<file path="config.mk">
export PLATFORM = ihp-sg13g2
export DESIGN_NAME = dds_multi_gen_flat
export DESIGN_NICKNAME = d
export VERILOG_FILES = /design/src/rtl/dds_pkg.sv /design/src/rtl/dds_multi_gen_if.sv /design/src/rtl/dds_sin_lut.sv /design/src/rtl/dds_multi_gen.sv /design/src/flat_wrapper.sv
export SDC_FILE = /design/constraint.sdc
export NUM_CORES = 1
export LEC_CHECK = 0
export BUFFER_PORTS_ARGS = -buffer_cell sg13g2_buf_2
export CORE_UTILIZATION = 50
export DETAILED_ROUTE_END_ITERATION = 12
export PLACE_DENSITY = 0.66
export SLEW_MARGIN = 40
export SYNTH_ARGS = -nofsm -noshare
export SYNTH_HDL_FRONTEND = slang
export SYNTH_SLANG_ARGS = --single-unit
export TNS_END_PERCENT = 1
</file>
<file path="constraint.sdc">
create_clock -name clk -period 4.25 [get_ports clk]
set_clock_uncertainty 0.2 [all_clocks]
set_input_delay 0.85 -clock clk [delete_from_list [all_inputs] [get_ports clk]]
set_output_delay 0.85 -clock clk [all_outputs]
set_load 0.1 [all_outputs]
</file>
<file path="src/rtl/dds_pkg.sv">
// Shared definitions for the multi-channel DDS generator: waveform modes,
// config register map and the sine table generator.
package dds_pkg;

    typedef enum logic [1:0] {
        MODE_SIN = 2'd0,
        MODE_SQU = 2'd1,
        MODE_TRI = 2'd2,
        MODE_SAW = 2'd3
    } mode_e;

    localparam logic [1:0] CFG_FREQ  = 2'd0;
    localparam logic [1:0] CFG_PHASE = 2'd1;
    localparam logic [1:0] CFG_MODE  = 2'd2;
    localparam logic [1:0] CFG_DUTY  = 2'd3;

    localparam real PI = 3.14159265358979323846;

    // Offset-binary sine sample: mid-scale plus (mid-scale - 1) * sin, rounded to nearest.
    function automatic int sin_lut_entry(input int idx, input int aw, input int ow);
        real half_r;
        real ang_r;
        half_r = real'(32'd1 << (ow - 32'sd1));
        ang_r  = 2.0 * PI * real'(idx) / real'(32'd1 << aw);
        return $rtoi(half_r + (half_r - 1.0) * $sin(ang_r) + 0.5);
    endfunction

endpackage

</file>
<file path="src/rtl/dds_multi_gen_if.sv">
// Write-only configuration port of the DDS generator.
interface dds_multi_gen_if #(
    parameter int ACC_W = 16,
    parameter int CH_W  = 1
);
    logic             cfg_wr;
    logic [CH_W-1:0]  cfg_ch;
    logic [1:0]       cfg_addr;
    logic [ACC_W-1:0] cfg_data;

    modport master (output cfg_wr, cfg_ch, cfg_addr, cfg_data);
    modport slave  (input  cfg_wr, cfg_ch, cfg_addr, cfg_data);
endinterface

</file>
<file path="src/rtl/dds_sin_lut.sv">
// Registered-output sine ROM; its output register is stage 2 of the sine path.
module dds_sin_lut
    import dds_pkg::*;
#(
    parameter int LUT_AW = 8,
    parameter int OUT_W  = 8
) (
    input  logic              clk,
    input  logic              rstn,
    input  logic [LUT_AW-1:0] addr,
    output logic [OUT_W-1:0]  rd_data
);
    localparam int DEPTH = 32'sd1 << LUT_AW;

    logic [OUT_W-1:0] rom_s [DEPTH];
    logic [OUT_W-1:0] data_d;
    logic [OUT_W-1:0] data_q;

    for (genvar i = 0; i < DEPTH; i++) begin : g_rom
        assign rom_s[i] = OUT_W'(sin_lut_entry(i, LUT_AW, OUT_W));
    end

    // ROM read
    always_comb begin
        data_d = rom_s[addr];
    end

    // Output register
    always_ff @(posedge clk) begin
        if (!rstn) begin
            data_q <= '0;
        end else begin
            data_q <= data_d;
        end
    end

    assign rd_data = data_q;

endmodule

</file>
<file path="src/rtl/dds_multi_gen.sv">
// Multi-channel DDS: per-channel accumulator and config, two-stage sample
// pipeline (phase add, then waveform shaping) and global phase sync.
module dds_multi_gen
    import dds_pkg::*;
#(
    parameter int  ACC_W  = 16,
    parameter int  OUT_W  = 8,
    parameter int  LUT_AW = 8,
    parameter int  NCH    = 2,
    localparam int CH_W   = (NCH > 32'sd1) ? $clog2(NCH) : 32'sd1
) (
    input  logic                 clk,
    input  logic                 rstn,
    input  logic                 en,
    input  logic                 sync,
    dds_multi_gen_if.slave       cfg,
    output logic [NCH*OUT_W-1:0] wave_out,
    output logic                 wave_valid
);
    localparam logic [ACC_W-1:0] DUTY_RST = {1'b1, {(ACC_W-1){1'b0}}};
    localparam logic [OUT_W-1:0] WAVE_MAX = '1;

    logic [ACC_W-1:0] acc_q   [NCH];
    logic [ACC_W-1:0] acc_d   [NCH];
    logic [ACC_W-1:0] freq_q  [NCH];
    logic [ACC_W-1:0] freq_d  [NCH];
    logic [ACC_W-1:0] phase_q [NCH];
    logic [ACC_W-1:0] phase_d [NCH];
    logic [ACC_W-1:0] duty_q  [NCH];
    logic [ACC_W-1:0] duty_d  [NCH];
    logic [ACC_W-1:0] p_q     [NCH];
    logic [ACC_W-1:0] p_d     [NCH];
    mode_e            mode_q  [NCH];
    mode_e            mode_d  [NCH];
    mode_e            smode_q [NCH];
    mode_e            smode_d [NCH];
    logic [OUT_W-1:0] oth_q   [NCH];
    logic [OUT_W-1:0] oth_d   [NCH];
    logic [OUT_W-1:0] sin_s   [NCH];
    logic             vld1_q, vld1_d;
    logic             vld2_q, vld2_d;

    // Next state: config decode, accumulators, stage-1 phase add, stage-2 shaping
    always_comb begin
        for (int k = 0; k < NCH; k++) begin
            freq_d[k]  = freq_q[k];
            phase_d[k] = phase_q[k];
            duty_d[k]  = duty_q[k];
            mode_d[k]  = mode_q[k];
            // Out-of-range channel numbers match no k and are dropped here.
            case ({cfg.cfg_wr && (cfg.cfg_ch == CH_W'(k)), cfg.cfg_addr})
                {1'b1, CFG_FREQ}:  freq_d[k]  = cfg.cfg_data;
                {1'b1, CFG_PHASE}: phase_d[k] = cfg.cfg_data;
                {1'b1, CFG_MODE}:  mode_d[k]  = mode_e'(cfg.cfg_data[1:0]);
                {1'b1, CFG_DUTY}:  duty_d[k]  = cfg.cfg_data;
                default:           ;
            endcase

            if (sync) begin
                acc_d[k] = '0;
            end else if (en) begin
                acc_d[k] = acc_q[k] + freq_q[k];
            end else begin
                acc_d[k] = acc_q[k];
            end

            p_d[k]     = acc_q[k] + phase_q[k];
            smode_d[k] = mode_q[k];

            case (mode_q[k])
                MODE_SQU: oth_d[k] = (p_q[k] < duty_q[k]) ? WAVE_MAX : '0;
                MODE_TRI: oth_d[k] = p_q[k][ACC_W-1] ? ~p_q[k][ACC_W-2 -: OUT_W]
                                                     :  p_q[k][ACC_W-2 -: OUT_W];
                MODE_SAW: oth_d[k] = p_q[k][ACC_W-1 -: OUT_W];
                default:  oth_d[k] = '0;
            endcase
        end
        vld1_d = en;
        vld2_d = vld1_q;
    end

    // State registers
    always_ff @(posedge clk) begin
        if (!rstn) begin
            for (int k = 0; k < NCH; k++) begin
                acc_q[k]   <= '0;
                freq_q[k]  <= '0;
                phase_q[k] <= '0;
                duty_q[k]  <= DUTY_RST;
                mode_q[k]  <= MODE_SIN;
                smode_q[k] <= MODE_SIN;
                p_q[k]     <= '0;
                oth_q[k]   <= '0;
            end
            vld1_q <= 1'b0;
            vld2_q <= 1'b0;
        end else begin
            acc_q   <= acc_d;
            freq_q  <= freq_d;
            phase_q <= phase_d;
            duty_q  <= duty_d;
            mode_q  <= mode_d;
            smode_q <= smode_d;
            p_q     <= p_d;
            oth_q   <= oth_d;
            vld1_q  <= vld1_d;
            vld2_q  <= vld2_d;
        end
    end

    for (genvar k = 0; k < NCH; k++) begin : g_ch
        dds_sin_lut #(
            .LUT_AW (LUT_AW),
            .OUT_W  (OUT_W)
        ) u_lut (
            .clk     (clk),
            .rstn    (rstn),
            .addr    (p_q[k][ACC_W-1 -: LUT_AW]),
            .rd_data (sin_s[k])
        );
    end

    // Select the stage-2 register matching the mode that produced this sample
    always_comb begin
        wave_out = '0;
        for (int k = 0; k < NCH; k++) begin
            wave_out[k*OUT_W +: OUT_W] = (smode_q[k] == MODE_SIN) ? sin_s[k] : oth_q[k];
        end
    end

    assign wave_valid = vld2_q;

endmodule

</file>
<file path="src/flat_wrapper.sv">
// flat-port wrapper written by rule: the top's interface ports become plain ports
module dds_multi_gen_flat import dds_pkg::*;
#(
    parameter int  ACC_W  = 16,
    parameter int  OUT_W  = 8,
    parameter int  LUT_AW = 8,
    parameter int  NCH    = 2,
    localparam int CH_W   = (NCH > 32'sd1) ? $clog2(NCH) : 32'sd1
)
  (clk, rstn, en, sync, wave_out, wave_valid, cfg_cfg_wr, cfg_cfg_ch, cfg_cfg_addr, cfg_cfg_data);
  dds_multi_gen_if #(.ACC_W(ACC_W), .CH_W(1)) cfg_i ();
  input  logic clk;
  input  logic rstn;
  input  logic en;
  input  logic sync;
  output logic [NCH*OUT_W-1:0] wave_out;
  output logic wave_valid;
  input wire logic [$bits(cfg_i.cfg_wr)-1:0] cfg_cfg_wr;
  input wire logic [$bits(cfg_i.cfg_ch)-1:0] cfg_cfg_ch;
  input wire logic [$bits(cfg_i.cfg_addr)-1:0] cfg_cfg_addr;
  input wire logic [$bits(cfg_i.cfg_data)-1:0] cfg_cfg_data;
  assign cfg_i.cfg_wr = cfg_cfg_wr;
  assign cfg_i.cfg_ch = cfg_cfg_ch;
  assign cfg_i.cfg_addr = cfg_cfg_addr;
  assign cfg_i.cfg_data = cfg_cfg_data;
  dds_multi_gen #(.ACC_W(ACC_W), .OUT_W(OUT_W), .LUT_AW(LUT_AW), .NCH(NCH)) u_core (.clk(clk), .rstn(rstn), .en(en), .sync(sync), .cfg(cfg_i), .wave_out(wave_out), .wave_valid(wave_valid));
endmodule
</file>
<file path="ihp-sg13g2_excerpts/config.mk">
# Some lines of ihp-sg13g2/config.mk
# A value set with ?= is a default, which the design's own settings replace.
export DONT_USE_CELLS += \
sg13g2_lgcp_1 \
sg13g2_sighold \
sg13g2_slgcp_1 \
sg13g2_dfrbp_2
export IO_PLACER_V ?= Metal2
export IO_PLACER_H ?= Metal3
export MIN_ROUTING_LAYER    ?= Metal2
export MAX_ROUTING_LAYER    ?= Metal5
</file>
<file path="ihp-sg13g2_excerpts/tech.lef">
# Some lines of ihp-sg13g2/lef/sg13g2_tech.lef
LAYER Metal1
  TYPE ROUTING ;
  DIRECTION HORIZONTAL ;
  PITCH 0.42 ;
  WIDTH 0.16 ;
END Metal1
LAYER Metal2
  TYPE ROUTING ;
  DIRECTION VERTICAL ;
  PITCH 0.48 ;
  WIDTH 0.20 ;
END Metal2
LAYER Metal3
  TYPE ROUTING ;
  DIRECTION HORIZONTAL ;
  PITCH 0.42 ;
  WIDTH 0.20 ;
END Metal3
LAYER Metal4
  TYPE ROUTING ;
  DIRECTION VERTICAL ;
  PITCH 0.48 ;
  WIDTH 0.20 ;
END Metal4
LAYER Metal5
  TYPE ROUTING ;
  DIRECTION HORIZONTAL ;
  PITCH 0.42 ;
  WIDTH 0.20 ;
END Metal5
# Some lines of ihp-sg13g2/lef/sg13g2_stdcell.lef
SITE CoreSite
  CLASS CORE ;
  SIZE 0.48 BY 3.78 ;
END CoreSite
</file>
<file path="ihp-sg13g2_excerpts/setRC.tcl">
# Some lines of ihp-sg13g2/setRC.tcl
# kohm/um and pF/um, for estimates until the routed wires are extracted.
set_layer_rc -layer Metal2 -resistance 2.53519E-03 -capacitance 1.69121E-04
set_layer_rc -layer Metal3 -resistance 1.54329E-03 -capacitance 1.82832E-04
set_layer_rc -layer Metal4 -resistance 6.31424E-04 -capacitance 1.66454E-04
set_layer_rc -layer Metal5 -resistance 6.84051E-04 -capacitance 8.57431E-05
set_wire_rc -signal -resistance 2.07259E-03 -capacitance 1.73072E-04
set_wire_rc -clock -resistance 2.48603E-03 -capacitance 1.44812E-04
</file>
<file path="ihp-sg13g2_excerpts/cells.lib">
/* Excerpt of the cell library that the flow read, with its values unchanged. It holds, for a
   selection of cell families, the type with the most instances after synthesis (run 1). Some cells
   of the worst setup path after synthesis (run 1) are included. Delay tables are given for some
   arcs of that path, cut to the rows and columns near its slews and loads. Where several tables fit
   an arc's edges, the slowest sets its delay; tables that set no delay on this path are left out.
   Everything else is left out. */
/* ihp-sg13g2/lib/sg13g2_stdcell_typ_1p20V_25C.lib */
library (sg13g2_stdcell_typ_1p20V_25C) {
  delay_model : table_lookup;
  capacitive_load_unit (1,pf);
  leakage_power_unit : "1pW";
  time_unit : "1ns";
  voltage_unit : "1V";
  nom_temperature : 25;
  nom_voltage : 1.2;
  operating_conditions (sg13g2_stdcell_typ_1p20V_25C) {
    process : 1;
    temperature : 25;
    voltage : 1.2;
  }
  lu_table_template (TIMING_DELAY_7x7ds1) {
    variable_1 : input_net_transition;
    variable_2 : total_output_net_capacitance;
  }
  cell (sg13g2_a21oi_2) {
    area : 14.5152;
    pin (Y) {
      direction : "output";
      function : "!((A1*A2)+B1)";
      max_capacitance : 0.6;
      timing () {
        related_pin : "A1";
        timing_sense : negative_unate;
        timing_type : combinational;
        cell_fall (TIMING_DELAY_7x7ds1) {
          index_1 ("0.0186, 0.0966");
          index_2 ("0.001, 0.0468");
          values ( \
            "0.0360945, 0.133629", \
            "0.0637239, 0.17566" \
          );
        }
      }
    }
    pin (A1) {
      direction : "input";
      capacitance : 0.00581304;
    }
    pin (A2) {
      direction : "input";
      capacitance : 0.00608028;
    }
    pin (B1) {
      direction : "input";
      capacitance : 0.00564011;
    }
  }
  cell (sg13g2_buf_1) {
    area : 7.2576;
    cell_leakage_power : 110.317;
    pin (X) {
      direction : "output";
      function : "A";
      max_capacitance : 0.3;
    }
    pin (A) {
      direction : "input";
      capacitance : 0.00226339;
    }
  }
  cell (sg13g2_inv_2) {
    area : 7.2576;
    pin (Y) {
      direction : "output";
      function : "!(A)";
      max_capacitance : 0.6;
      timing () {
        related_pin : "A";
        timing_sense : negative_unate;
        timing_type : combinational;
        cell_fall (TIMING_DELAY_7x7ds1) {
          index_1 ("0.0966, 0.174");
          index_2 ("0.001, 0.0468");
          values ( \
            "0.0342181, 0.117249", \
            "0.0429622, 0.15119" \
          );
        }
      }
    }
    pin (A) {
      direction : "input";
      capacitance : 0.00567488;
    }
  }
  cell (sg13g2_mux2_1) {
    area : 18.144;
    pin (X) {
      direction : "output";
      function : "(!S*A0)+(S*A1)";
      max_capacitance : 0.3;
      timing () {
        related_pin : "S";
        timing_sense : negative_unate;
        timing_type : combinational;
        when : "(A0 * !A1)";
        cell_fall (TIMING_DELAY_7x7ds1) {
          index_1 ("0.0186, 0.0966");
          index_2 ("0.001, 0.0234");
          values ( \
            "0.138607, 0.204684", \
            "0.171992, 0.237997" \
          );
        }
      }
    }
    pin (A0) {
      direction : "input";
      capacitance : 0.00278055;
    }
    pin (A1) {
      direction : "input";
      capacitance : 0.00288461;
    }
    pin (S) {
      direction : "input";
      capacitance : 0.00505031;
    }
  }
  cell (sg13g2_nand2_1) {
    area : 7.2576;
    cell_leakage_power : 81.2456;
    pin (Y) {
      direction : "output";
      function : "!(A*B)";
      max_capacitance : 0.3;
    }
    pin (A) {
      direction : "input";
      capacitance : 0.00288593;
    }
    pin (B) {
      direction : "input";
      capacitance : 0.00297812;
    }
  }
  cell (sg13g2_nor2_1) {
    area : 7.2576;
    cell_leakage_power : 82.9235;
    pin (Y) {
      direction : "output";
      function : "!(A+B)";
      max_capacitance : 0.3;
    }
    pin (A) {
      direction : "input";
      capacitance : 0.00304068;
    }
    pin (B) {
      direction : "input";
      capacitance : 0.00291906;
    }
  }
  cell (sg13g2_nor4_1) {
    area : 10.8864;
    pin (Y) {
      direction : "output";
      function : "!(A+B+C+D)";
      max_capacitance : 0.3;
      timing () {
        related_pin : "A";
        timing_sense : negative_unate;
        timing_type : combinational;
        cell_rise (TIMING_DELAY_7x7ds1) {
          index_1 ("0.0186, 0.0966");
          index_2 ("0.001, 0.0234, 0.039");
          values ( \
            "0.11587, 0.382602, 0.56597", \
            "0.141161, 0.408673, 0.592505" \
          );
        }
      }
    }
    pin (A) {
      direction : "input";
      capacitance : 0.00298675;
    }
    pin (B) {
      direction : "input";
      capacitance : 0.003003;
    }
    pin (C) {
      direction : "input";
      capacitance : 0.00297233;
    }
    pin (D) {
      direction : "input";
      capacitance : 0.00283259;
    }
  }
  cell (sg13g2_or2_1) {
    area : 9.072;
    pin (X) {
      direction : "output";
      function : "(A+B)";
      max_capacitance : 0.3;
      timing () {
        related_pin : "B";
        timing_sense : positive_unate;
        timing_type : combinational;
        cell_fall (TIMING_DELAY_7x7ds1) {
          index_1 ("0.0186, 0.0966, 0.174");
          index_2 ("0.001, 0.0234, 0.039");
          values ( \
            "0.0860163, 0.150795, 0.186651", \
            "0.117977, 0.183621, 0.219802", \
            "0.140645, 0.207804, 0.244218" \
          );
        }
      }
    }
    pin (A) {
      direction : "input";
      capacitance : 0.00246875;
    }
    pin (B) {
      direction : "input";
      capacitance : 0.00229712;
    }
  }
}
</file>
# [Word-level counts from Yosys, hierarchy flattened]
# Memories as Yosys holds them, arrays and structs flattened. A register that Yosys moved wholly into a read port is not among the register bits.
# Index checks and enable logic that the tools add are counted.
[op_classes] n_eq_ne=14 n_bitwise=6 n_reduce_logical=7 n_lt_le_gt_ge=2 mul=0 div_mod_pow=0 add_sub_neg=4 n_mux=8 shifts=0
[ops] cell="$add A16 B16 Y16" count=4
[ops] cell="$mux W8" count=6
[ops] cell="$pmux W8 S3" count=2
[ops] cell="$lt A16 B16 Y1" count=2
[ops] cell="$eq A3 B3 Y1 const B" count=8
[ops] cell="$not A8 Y9" count=2
[ops] cell="$not A8 Y8" count=2
[ops] cell="$eq A2 B2 Y1 const B" count=4
[ops] cell="$eq A2 B1 Y1 const B" count=2
[ops] cell="$logic_not A2 Y1" count=2
[ops] cell="$logic_and A1 B1 Y1" count=2
[ops] cell="$logic_not A1 Y1" count=2
[ops] cell="$not A1 Y1" count=2
[ops] cell="$reduce_or A2 Y1" count=1
[totals] ram_bits=0 wordCells=61 latchBits=0 inputBits=24 reg_bits=186 memories=2 rom_bits=4096 output_inout_bits=17
[mem_list] name="(no name shown)" depth=256 word_bits=8 rd=1 rd_ports_with_merged_regs=1 write_ports=0 line="dds_sin_lut.sv:25" rtl="data_d = rom_s[addr];"
[mem_list] name="(no name shown)" depth=256 word_bits=8 rd=1 rd_ports_with_merged_regs=1 write_ports=0 line="dds_sin_lut.sv:25"

# [Depth between registers and ports, before layout]
# Gate-level depths: netlist (run 1).
[depth] word_depth=3 ltp_mapped=16

# [Cells and area by module]
# Synthesis (run 1) repeated with hierarchy kept, for this count alone.
[unflattened] cells_unflattened=2141 area_unflattened_um2=29447.9
[modules_own_cells] module="dds_multi_gen" cells_per_inst=1362 n_inst=1 area_each_um2=20767.1
[modules_own_cells] module="dds_sin_lut (u_core.g_ch[0].u_lut)" cells_per_inst=399 n_inst=1 area_each_um2=4435.7
[modules_own_cells] module="dds_sin_lut (u_core.g_ch[1].u_lut)" cells_per_inst=380 n_inst=1 area_each_um2=4245.1

# [Worst setup path after synthesis (run 1)]
# No wires, ideal clock.
[synth_path] kind="reg-to-reg" startpoint="reg u_core.acc_q[17] (netlist bit)" endpoint="reg u_core.p_q[31] (netlist bit)" t_required_ps=3928 stages_incl_launch_ff=15 n_path_buf=2 synth_period_minus_slack_ps=2111 setup_slack_ps=2139 t_arrival_ps=1789 cell_sequence="dfrbpq_1 > buf_16 > or2_1 > buf_1 > a21oi_2 > nor4_2 > nor4_1 > nor4_1 > nor3_2 > inv_2 > nor4_1 > or4_1 > a21oi_2 > o21ai_1 > mux2_1"
[synth_via] elab_chain_cells=1
[synth_lines] element="from (decl)" line="dds_multi_gen.sv:23" rtl="logic [ACC_W-1:0] acc_q [NCH];"
[synth_lines] element="from (signal, indexed assignment)" line="dds_multi_gen.sv:86" rtl="acc_q[k] <= '0;"
[synth_lines] element="from (signal assigned)" line="dds_multi_gen.sv:98" rtl="acc_q <= acc_d;"
[synth_lines] element="$add A16 B16 Y16" line="dds_multi_gen.sv:67" rtl="p_d[k] = acc_q[k] + phase_q[k];"
[synth_lines] element="to (signal assigned)" line="dds_multi_gen.sv:104" rtl="p_q <= p_d;"
[synth_lines] element="to (decl)" line="dds_multi_gen.sv:31" rtl="logic [ACC_W-1:0] p_q [NCH];"
# Every way passes these cells.
# A chain may end at the register's enable or synchronous reset.

# [Worst setup path in the final report (run 1)]
[layout_path] startpoint="reg u_core.acc_q[17] (netlist bit)" endpoint="reg u_core.acc_q[31] (netlist bit)"
[layout_via] elab_chain_cells=1
[layout_lines] element="$add A16 B16 Y16" line="dds_multi_gen.sv:62" rtl="acc_d[k] = acc_q[k] + freq_q[k];"
# Every way passes these cells.

# [Cells and area after synthesis (run 1), for the excerpt's cell types]
[synth_cell_usage] cell="nor2_1" count=242 total_area_um2=1756.3
[synth_cell_usage] cell="buf_1" count=240 total_area_um2=1741.8
[synth_cell_usage] cell="nand2_1" count=225 total_area_um2=1633.0
[synth_cell_usage] cell="mux2_1" count=86 total_area_um2=1560.4
[synth_cell_usage] cell="or2_1" count=21 total_area_um2=190.5
[synth_cell_usage] cell="nor4_1" count=17 total_area_um2=185.1
[synth_cell_usage] cell="a21oi_2" count=6 total_area_um2=87.1
[synth_cell_usage] cell="inv_2" count=2 total_area_um2=14.5
[synth_cell_usage] cell="types not in the excerpt (32)" count=1281 total_area_um2=21293.8
[synth_cell_usage] cell="all cells" count=2120 total_area_um2=28462.5

# [Slew, load and delay along the worst setup path after synthesis (run 1)]
# No wires, ideal clock.
[synth_launch] kind="reg-to-reg" launch_clock_arrival_ns=0.0000
[synth_arcs] cell="dfrbpq_1" arc="CLK -> Q" edge_in_out="rise -> fall" input_transition_ns=0.0000 fanout=1 load_pF=0.0168 cell_delay_ns=0.1839
[synth_arcs] cell="buf_16" arc="A -> X" edge_in_out="fall -> fall" input_transition_ns=0.0597 fanout=9 load_pF=0.0328 cell_delay_ns=0.0884
[synth_arcs] cell="or2_1" arc="B -> X" edge_in_out="fall -> fall" input_transition_ns=0.0235 fanout=1 load_pF=0.0022 cell_delay_ns=0.0916
[synth_arcs] cell="buf_1" arc="A -> X" edge_in_out="fall -> fall" input_transition_ns=0.0258 fanout=3 load_pF=0.0148 cell_delay_ns=0.0898
[synth_arcs] cell="a21oi_2" arc="A1 -> Y" edge_in_out="fall -> rise" input_transition_ns=0.0547 fanout=3 load_pF=0.0144 cell_delay_ns=0.0949
[synth_arcs] cell="nor4_2" arc="B -> Y" edge_in_out="rise -> fall" input_transition_ns=0.0884 fanout=3 load_pF=0.0091 cell_delay_ns=0.0691
[synth_arcs] cell="nor4_1" arc="A -> Y" edge_in_out="fall -> rise" input_transition_ns=0.0566 fanout=3 load_pF=0.0089 cell_delay_ns=0.2219
[synth_arcs] cell="nor4_1" arc="A -> Y" edge_in_out="rise -> fall" input_transition_ns=0.2104 fanout=1 load_pF=0.0058 cell_delay_ns=0.1119
[synth_arcs] cell="nor3_2" arc="A -> Y" edge_in_out="fall -> rise" input_transition_ns=0.0747 fanout=4 load_pF=0.0175 cell_delay_ns=0.1621
[synth_arcs] cell="inv_2" arc="A -> Y" edge_in_out="rise -> fall" input_transition_ns=0.1476 fanout=3 load_pF=0.0089 cell_delay_ns=0.0572
[synth_arcs] cell="nor4_1" arc="C -> Y" edge_in_out="fall -> rise" input_transition_ns=0.0407 fanout=1 load_pF=0.0026 cell_delay_ns=0.1235
[synth_arcs] cell="or4_1" arc="A -> X" edge_in_out="rise -> rise" input_transition_ns=0.1096 fanout=2 load_pF=0.0114 cell_delay_ns=0.1480
[synth_arcs] cell="a21oi_2" arc="A1 -> Y" edge_in_out="rise -> fall" input_transition_ns=0.0603 fanout=2 load_pF=0.0089 cell_delay_ns=0.0689
[synth_arcs] cell="o21ai_1" arc="A1 -> Y" edge_in_out="fall -> rise" input_transition_ns=0.0520 fanout=1 load_pF=0.0051 cell_delay_ns=0.1080
[synth_arcs] cell="mux2_1" arc="S -> X" edge_in_out="rise -> fall" input_transition_ns=0.0889 fanout=1 load_pF=0.0014 cell_delay_ns=0.1700
[synth_path_end] t_arrival_ns=1.7891 t_required_ns=3.9284 setup_slack_ns=2.1392

==> run metrics, run 1 <==
status finished clean; Cell Rows 62; Nets around 2.3k; Design Area, Final 0.0308 mm^2; tap cells 0; Die Y 274 um; Max-Cap Viols 0; endpoints failing setup 0; CTS Hold Buffers Added 0; post-CTS setup buffer count 0; Final Hold Viols 0; Yosys reg bits 202; port buffer count 40; Worst Reg2Reg Path Length in Cells 13; setup TNS 0 ns; Root Driver buf_8; Worst Setup End Kind register; Crit Path Max Fanout 8; fin crit period 2.56 ns; Worst Setup Path Type reg -> reg; largest family of logic cells by synthesized area simple AND/OR/NAND/NOR gates; first-pass GRT wire length 91.7 mm; area of placed instances 0.0293 mm^2; Ys Warns 1; unrepaired setup endpoints after global routing no; pre-CTS setup slack roughly 1.7 ns; post-CTS sizing 0; XOR/XNOR share of the synthesized area 6.53%; Routed Antenna Nets 0; vias in the first global route 14.2k; Via Count 14.6k; max-fanout violation count 0; IO Pins 41; Slew Limit Fails 0; worst setup margin 1.69 ns; largest net degree at the start of global routing 9; synthesized instance count 2120; Static Leak 1690 nW; post-DP HPWL between 40 and 50 mm; Initial Util 51.0%; Layout area overhead 8.07%; required time of the critical path 4.23 ns; Hold WC Path Type reg -> reg; initial antenna violation count 0; GP Congestion 0.507; Slew HR 74.5%; final hold slack 0.0708 ns; post-synthesis mux area share 6.15%; TritonRoute pass-1 iters 5; synthesized area per cell 13.4 um^2; most common cell after layout, fill and taps aside nor2_1; CTS tree built; gr usage total 10.1%; Netlist Area Pre-Place 0.0285 mm^2; die area between 0.07 and 0.08 mm^2; clk slew on worst S/H paths ~0.03 ns; Fmax achieved ~0.39 GHz; Core Area 0.0558 mm^2; worst path arrival time 2.54 ns; Clock Sinks 202; Critical Path Start Type register; GRT overflow 0; Simple-Gate Fraction of Synth Area roughly 24%; most frequent cells in the layout nor2_1 (242), nand2_1 (225), o21ai_1 (206); die width 274 um; crit share post-route 60.4%; Avg WL per Cell 25.0 um; Ant. Diodes 0; Clk Latency, worst-skew pair 0.31 ns; Worst IR Drop VDD ~4.3 mV; pwr dens 148 mW/mm^2; Max Buffers Root-to-Sink 3; CTS H-tree depth 2; Worst Hold Depth 1; share of post-route cells with drive strength above 1 4.08%; total CTS buffers 31; drt via density 6.33; register area share after synthesis 34.8%; final wirelength 57.7 mm; count of cell types in the netlist 40; Worst Max-Slew Pin Slew around 0.64 ns; 1st-iter DRT viols 978; DRC 0; post-synthesis compound-gate area fraction 18.8%
report_power, final:
part,switching [mW],internal (mW)
clock network,0.576,1.07
registers,0.0206,2.62
logic,0.182,0.0962
total,0.779,3.78
synthesized netlist by cell type:
cell	instances	area, um^2
nand3b_1	12	152
o21ai_1	206	1870
inv_2	2	14.5
nor3_2	2	32.7
nor2b_2	1	12.7
nor3_1	55	499
and2_1	94	853
and4_1	3	43.5
nor2_1	242	1760
inv_1	66	359
buf_8	6	142
buf_1	240	1740
nor2_2	3	32.7
nor4_2	3	65.3
and3_1	6	76.2
mux2_1	86	1560
or2_1	21	191
nand2_1	225	1630
xor2_1	31	450
nand2_2	2	21.8
mux4_1	5	191
nand3_1	37	336
buf_2	10	90.7
or4_1	5	72.6
a21oi_1	175	1590
nand4_1	17	185
nand2b_1	60	544
or3_1	5	63.5
xnor2_1	97	1410
a21o_1	39	495
buf_4	11	160
a221oi_1	55	798
a21o_2	1	14.5
nor2b_1	21	191
dfrbpq_1	202	9900
buf_16	3	136
a22oi_1	47	510
a21oi_2	6	87.1
tiehi	1	7.26
nor4_1	17	185
area by class of cell:
type,instances,area [um^2]
sequential,202,9900
timing repair buffer,220,1670
multi-input combinational,1579,15900
fill,3214,25000
clock buffer,34,1430
tie,202,1470
inverter,68,374
clock inverter,1,5.44
through the flow:
stage	util (%)	power, mW	instances
after floorplan	-	2.87	2321
after global placement	52.6	2.93	2271
after detailed placement	52.6	2.93	2271
after CTS	55.1	4.58	2306
after global routing	55.1	4.68	2306
final	55.1	4.56	2306
routing by layer:
| metal | up-vias | track usage (%) | routed length [um] |
|---|---|---|---|
| Metal1 | 7452 | - | - |
| Metal2 | 6541 | 25.0 | 29000 |
| Metal3 | 581 | 15.9 | 25600 |
| Metal4 | 17 | 0.213 | 3070 |
| Metal5 | - | 0 | 102 |
logic make-up (layout without fill, tap and decap cells):
group	count (synthesis)	after routing
simple gates	831	831
compound gates	529	529
buf+inv	338	323
flops	202	202
xor+xnor	128	128
mux	91	91
other cells	1	202
flip-flops by register name, indices dropped and copies added, names as in the netlist:
register	cells
u_core.oth_q	16
u_core.freq_q	32
u_core.acc_q	32
u_core.duty_q	32
u_core.smode_q	4
u_core.phase_q	32
u_core.g_ch.u_lut.rd_data	16
u_core.vld1_q	1
u_core.mode_q	4
u_core.wave_valid	1
u_core.p_q	32
path summary, 6_finish.rpt:
path | slack (ns) | start | endpoint
worst max-delay path | 1.69 | u_core.acc_q[17] | u_core.acc_q[31]
worst min-delay path | 0.07 | u_core.vld1_q | u_core.wave_valid
worst max register to register | 1.69 | u_core.acc_q[17] | u_core.acc_q[31]
worst min register to register | 0.07 | u_core.vld1_q | u_core.wave_valid
critical path: stages (launching register included):
cell and delay (ns):
dfrbpq_1 0.17, buf_1 0.15, nor2_2 0.09, o21ai_1 0.12, a221oi_1 0.38, a21oi_2 0.19, o21ai_1 0.20, nand4_1 0.21
nand4_1 0.15, a21oi_2 0.09, nor4_1 0.23, nor4_2 0.10, xor2_1 0.11, nor2_2 0.06
Power figures use the tool's default switching activity.
==> inputs of run 2 (changes only) <==
==> constraint.sdc (replaced) <==
create_clock -name clk -period 2.5 [get_ports clk]
set_clock_uncertainty 0.2 [all_clocks]
set_input_delay 0.5 -clock clk [delete_from_list [all_inputs] [get_ports clk]]
set_output_delay 0.5 -clock clk [all_outputs]
set_load 0.1 [all_outputs]
==> run 2 against run 1 <==
  * Clock-buffer cell count stayed put
  * Global-route usage is 0.12 points lower
  * Maximum frequency is 6.9% higher
  * Non-clock buffer count is 15 higher
  * Die area stayed put
  * Final cell count is 0.65% higher
  * Largest power group unchanged
  * Critical path depth stayed put
  * Final area is 0.44% higher
  * Sequential cell count stayed put
  * Setup slack worse by 1.6 ns
==> run metrics, run 2 (synthesis gave the netlist of run 1 again) <==
initial antenna violation count 0; port buffer count 40; Worst Setup Path Type reg -> reg; unrepaired setup endpoints after global routing yes; Root Driver buf_8; Die Y around 270 um; largest net degree at the start of global routing 9; TritonRoute pass-1 iters 5; most frequent cells in the layout nor2_1 (242), nand2_1 (225), o21ai_1 (206); Avg WL per Cell 24.8 um; Core Area 0.0558 mm^2; clk slew on worst S/H paths roughly 0.03 ns; CTS Hold Buffers Added 0; CTS H-tree depth 2; Critical Path Start Type register; most common cell after layout, fill and taps aside nor2_1; Max-Cap Viols 0; tap cells 0; total CTS buffers 31; setup TNS 0 ns; Worst Max-Slew Pin Slew 0.459 ns; worst path arrival time 2.39 ns; Slew Limit Fails 0; final core utilization between 50% and 60%; Layout area overhead 8.54%; CTS tree built; max-fanout violation count 0; fillers ~3.2k; die area roughly 0.075 mm^2; IO Pins a little over 40; Crit Path Max Fanout 5; drt via density 6.33; required time of the critical path roughly 2.5 ns; gr usage total 9.95%; post-DP HPWL approximately 45 mm; first-pass GRT wire length 91.2 mm; share of post-route cells with drive strength above 1 roughly 4.7%; die width 274 um; Fmax achieved roughly 0.42 GHz; vias in the first global route about 14k; endpoints failing setup 0; Initial Util 51.0%; Static Leak 1670 nW; Routed Antenna Nets 0; Final Hold Viols 0; Ant. Diodes 0; worst setup margin 0.101 ns; area of placed instances 0.0294 mm^2; DRC 0; total power 7.75 mW; Hold WC Path Type reg -> reg; Design Area, Final 0.0309 mm^2; final wirelength 57.5 mm; Clock Sinks 202; Worst IR Drop VDD around 11 mV; Max Buffers Root-to-Sink 3; Cell Rows 62; fin crit period 2.40 ns; Via Count between 10k and 15k; status finished clean; pwr dens approximately 250 mW/mm^2; GP Congestion 0.516; Slew HR 81.7%; crit share post-route 96.0%; GRT overflow 0; Worst Setup End Kind register; Clk Latency, worst-skew pair 0.31 ns; pre-CTS setup slack 0.123 ns; Nets about 2.3k; 1st-iter DRT viols 1082
## run 2: changes by cell type in the layout (fill, tap and decap cells not counted)
cell | previous run | this run
buf_2 | 40 | 53
buf_1 | 180 | 182
and4_2 | 0 | 1
and4_1 | 3 | 2
## run 2: path summary, 6_finish.rpt
path | slack [ns] | cells past startpoint | to | startpoint
setup / recovery | 0.10 | 13 | u_core.p_q[31] | u_core.acc_q[17]
hold / removal | 0.08 | 1 | u_core.wave_valid | u_core.vld1_q
setup reg to reg | 0.10 | 13 | u_core.p_q[31] | u_core.acc_q[17]
hold reg to reg | 0.08 | 1 | u_core.wave_valid | u_core.vld1_q
## run 2: final cells by class
type | instances | area (um^2) | share of cell area, %
timing repair buffer | 235 | 1800 | 5.83
tie | 202 | 1470 | 4.75
sequential | 202 | 9900 | 32.0
inverter | 68 | 374 | 1.21
multi-input combinational | 1579 | 15900 | 51.5
clock buffer | 34 | 1430 | 4.64
clock inverter | 1 | 5.44 | 0.0176
## run 2: metrics by stage
| stage | std cells | hold slack (ns) |
|---|---|---|
| 2_1_floorplan | 2321 | 0.0490 |
| 3_3_place_gp | 2283 | 0.0706 |
| 3_5_place_dp | 2283 | 0.0734 |
| 4_1_cts | 2318 | 0.0861 |
| 5_1_grt | 2321 | 0.0988 |
| 6_report | 2321 | 0.0820 |
## run 2: repair_timing
action	4_1_cts	5_1_grt
setup buffers	0	3
setup endpoints to repair	0	6
resized for setup	0	1
## run 2: per-layer routing
| metal | track usage [%] | vias to the layer above | wire length [um] |
|---|---|---|---|
| Metal5 | 0 | - | 119 |
| Metal4 | 0.247 | 14 | 3120 |
| Metal3 | 15.4 | 589 | 24700 |
| Metal2 | 25.1 | 6617 | 29500 |
| Metal1 | - | 7480 | - |
## run 2: worst max-delay path: stages (launching register included)
cell,delay [ns]
dfrbpq_1,0.21
buf_1,0.13
or2_1,0.16
a21oi_2,0.12
nor4_2,0.08
nor4_1,0.26
nor4_1,0.12
nor3_2,0.24
inv_2,0.08
nor4_1,0.15
or4_1,0.16
a21oi_2,0.07
o21ai_1,0.12
mux2_1,0.17
## run 2: where the power goes
part,total (mW),switching [mW],internal (mW)
clock network,2.79,0.968,1.82
registers,4.48,0.0350,4.45
logic,0.475,0.309,0.166
total,7.75,1.31,6.44
==> inputs of run 3 (changes only) <==
--- a/config.mk
+++ b/config.mk
@@ -6,9 +6,10 @@
 export NUM_CORES = 1
 export LEC_CHECK = 0
 export BUFFER_PORTS_ARGS = -buffer_cell sg13g2_buf_2
-export CORE_UTILIZATION = 50
+export CAP_MARGIN = 30
+export CORE_UTILIZATION = 40
 export DETAILED_ROUTE_END_ITERATION = 12
-export PLACE_DENSITY = 0.66
+export PLACE_DENSITY = 0.55
 export SLEW_MARGIN = 40
 export SYNTH_ARGS = -nofsm -noshare
 export SYNTH_HDL_FRONTEND = slang
==> run 3 against run 2 <==
  * Clock power hardly changed
  * Register-to-register slack better by 0.02 ns
  * Wire length is 5.1% higher
  * First-iteration DRC count is 0.83% lower
  * Maximum frequency is 0.97% higher
  * Via count hardly changed
  * Combinational power is 2% higher
==> run metrics, run 3 (synthesis gave the netlist of run 1 again) <==
status finished clean; Crit Reg-Reg Endpoint u_core.acc_q[31]; largest net degree at the start of global routing 9; Max-Cap Viols 0; R2R Path Start u_core.acc_q[17]; port buffer count 40; 1st-iter DRT viols 1073; area of placed instances 0.0295 mm^2; Avg WL per Cell 26.0 um; Static Leak around 2600 nW; gr usage total 8.60%; crit share post-route between 90% and 100%; Fmax achieved 0.421 GHz; CTS tree built; Slew HR 75.7%; Slew Limit Fails 0; fillers 4332; initial antenna violation count 0; Initial Util 40.4%; die area 0.0911 mm^2; Cell Rows 70; endpoints failing setup 0; worst setup path startpoint u_core.acc_q[17]; Hold WC Path Type reg -> reg; worst path arrival time around 2.4 ns; total CTS buffers 31; vias in the first global route about 14k; Worst Hold Depth 1; Placed Instances 2289; most frequent cells in the layout nor2_1 (242), nand2_1 (225), o21ai_1 (206); post-DP HPWL about 46 mm; post-CTS sizing 0; Worst Max-Slew Pin Slew 0.610 ns; tap cells 0; final hold slack 0.0798 ns; GRT overflow 0; GP Congestion 0.506; IO Pins 41; unrepaired setup endpoints after global routing yes; required time of the critical path 2.49 ns; Worst IR Drop VDD 8.96 mV; drt via density 6.32; max-fanout violation count 0; Ant. Diodes 0; Via Count 14.7k; CP most frequent cell o21ai_1; Worst Reg2Reg Path Length in Cells 14; Max Buffers Root-to-Sink 3; CTS H-tree depth 2; Clk Latency, worst-skew pair slightly above 0.3 ns; most common cell after layout, fill and taps aside nor2_1; post-CTS setup buffer count 0; Routed Antenna Nets 0; crit-path cells buf_1 > nor2_2 > o21ai_1 > a221oi_1 > buf_2 > a21oi_2 > o21ai_1 > a21oi_1 > o21ai_1 > a21o_2 > a22oi_1 > nor4_2 > xor2_1 > nor2_2; CTS Hold Buffers Added 0; Crit Path Max Fanout 7; DRC 0; TritonRoute pass-1 iters 6; die width 302 um; Clock Sinks 202; Hold Crit Start u_core.vld1_q; Root Driver buf_8; Die Y 302 um; Layout area overhead 8.60%; Worst Setup End Kind register; max incr delay on CP approximately 0.26 ns; Final Hold Viols 0; share of post-route cells with drive strength above 1 4.30%; Worst Setup Path Type reg -> reg; Critical Path Start Type register; first-pass GRT wire length 94.3 mm; Core Area around 0.070 mm^2; Hold Path End u_core.wave_valid; pwr dens 252 mW/mm^2; Reg2Reg Setup Slack 0.12 ns; fin crit period 2.38 ns; clk slew on worst S/H paths 0.03 ns; Nets ~2.3k; Critical-path top delay cell o21ai_1; final wirelength approximately 60 mm; Non-Filler Instances roughly 2.3k; Design Area, Final roughly 0.031 mm^2
==> run 3: area by class of cell <==
class                   instances  area, um^2  share of cell area [%]
clock buffers                  34        1430                    4.64
tie cells                     202        1470                    4.74
repair buffers                240        1830                    5.90
flip-flops and latches        202        9900                    32.0
inverters                      68         374                    1.21
multi-input cells            1579       15900                    51.5
==> run 3: how the worst max path moves through the flow <==
stage	end	slack, ns	cells past startpoint
global placement	u_core.acc_q[31]	0.12	13
finish	u_core.acc_q[31]	0.12	14
global route	u_core.acc_q[31]	-0.04	14
detailed placement	u_core.acc_q[31]	0.04	13
floorplan	u_core.p_q[31]	0.39	14
CTS	u_core.acc_q[31]	0.02	13
==> run 3: critical path: cells and delay by family (launching register included) <==
kind            cells  cell delay, ns
buf+inv             2            0.25
xor+xnor            1            0.15
compound gates      8            1.14
flops               1            0.23
simple gates        3            0.28
==> run 3: metal layers <==
layer	global-route usage [%]	routed length, um	vias to the layer above
Metal2	20.7	29900	6687
Metal3	14.0	27400	510
Metal1	-	-	7492
Metal4	0.276	3050	6
Metal5	0	47	-
==> run 3: through the flow <==
stage / util [%] / TNS [ns] / total power, mW / setup slack, ns
2_1_floorplan: - / 0 / 4.87 / 0.389
3_3_place_gp: 41.8 / 0 / 5.00 / 0.119
3_5_place_dp: 41.8 / 0 / 5.00 / 0.0381
4_1_cts: 43.8 / 0 / 7.82 / 0.0211
5_1_grt: 43.9 / -0.0368 / 7.99 / -0.0368
6_report: 43.9 / 0 / 7.78 / 0.124
==> run 3: report_power, final <==
part,switching (mW),total (mW),internal [mW]
combinational,0.317,0.483,0.166
sequential,0.0341,4.48,4.45
clock,0.988,2.81,1.82
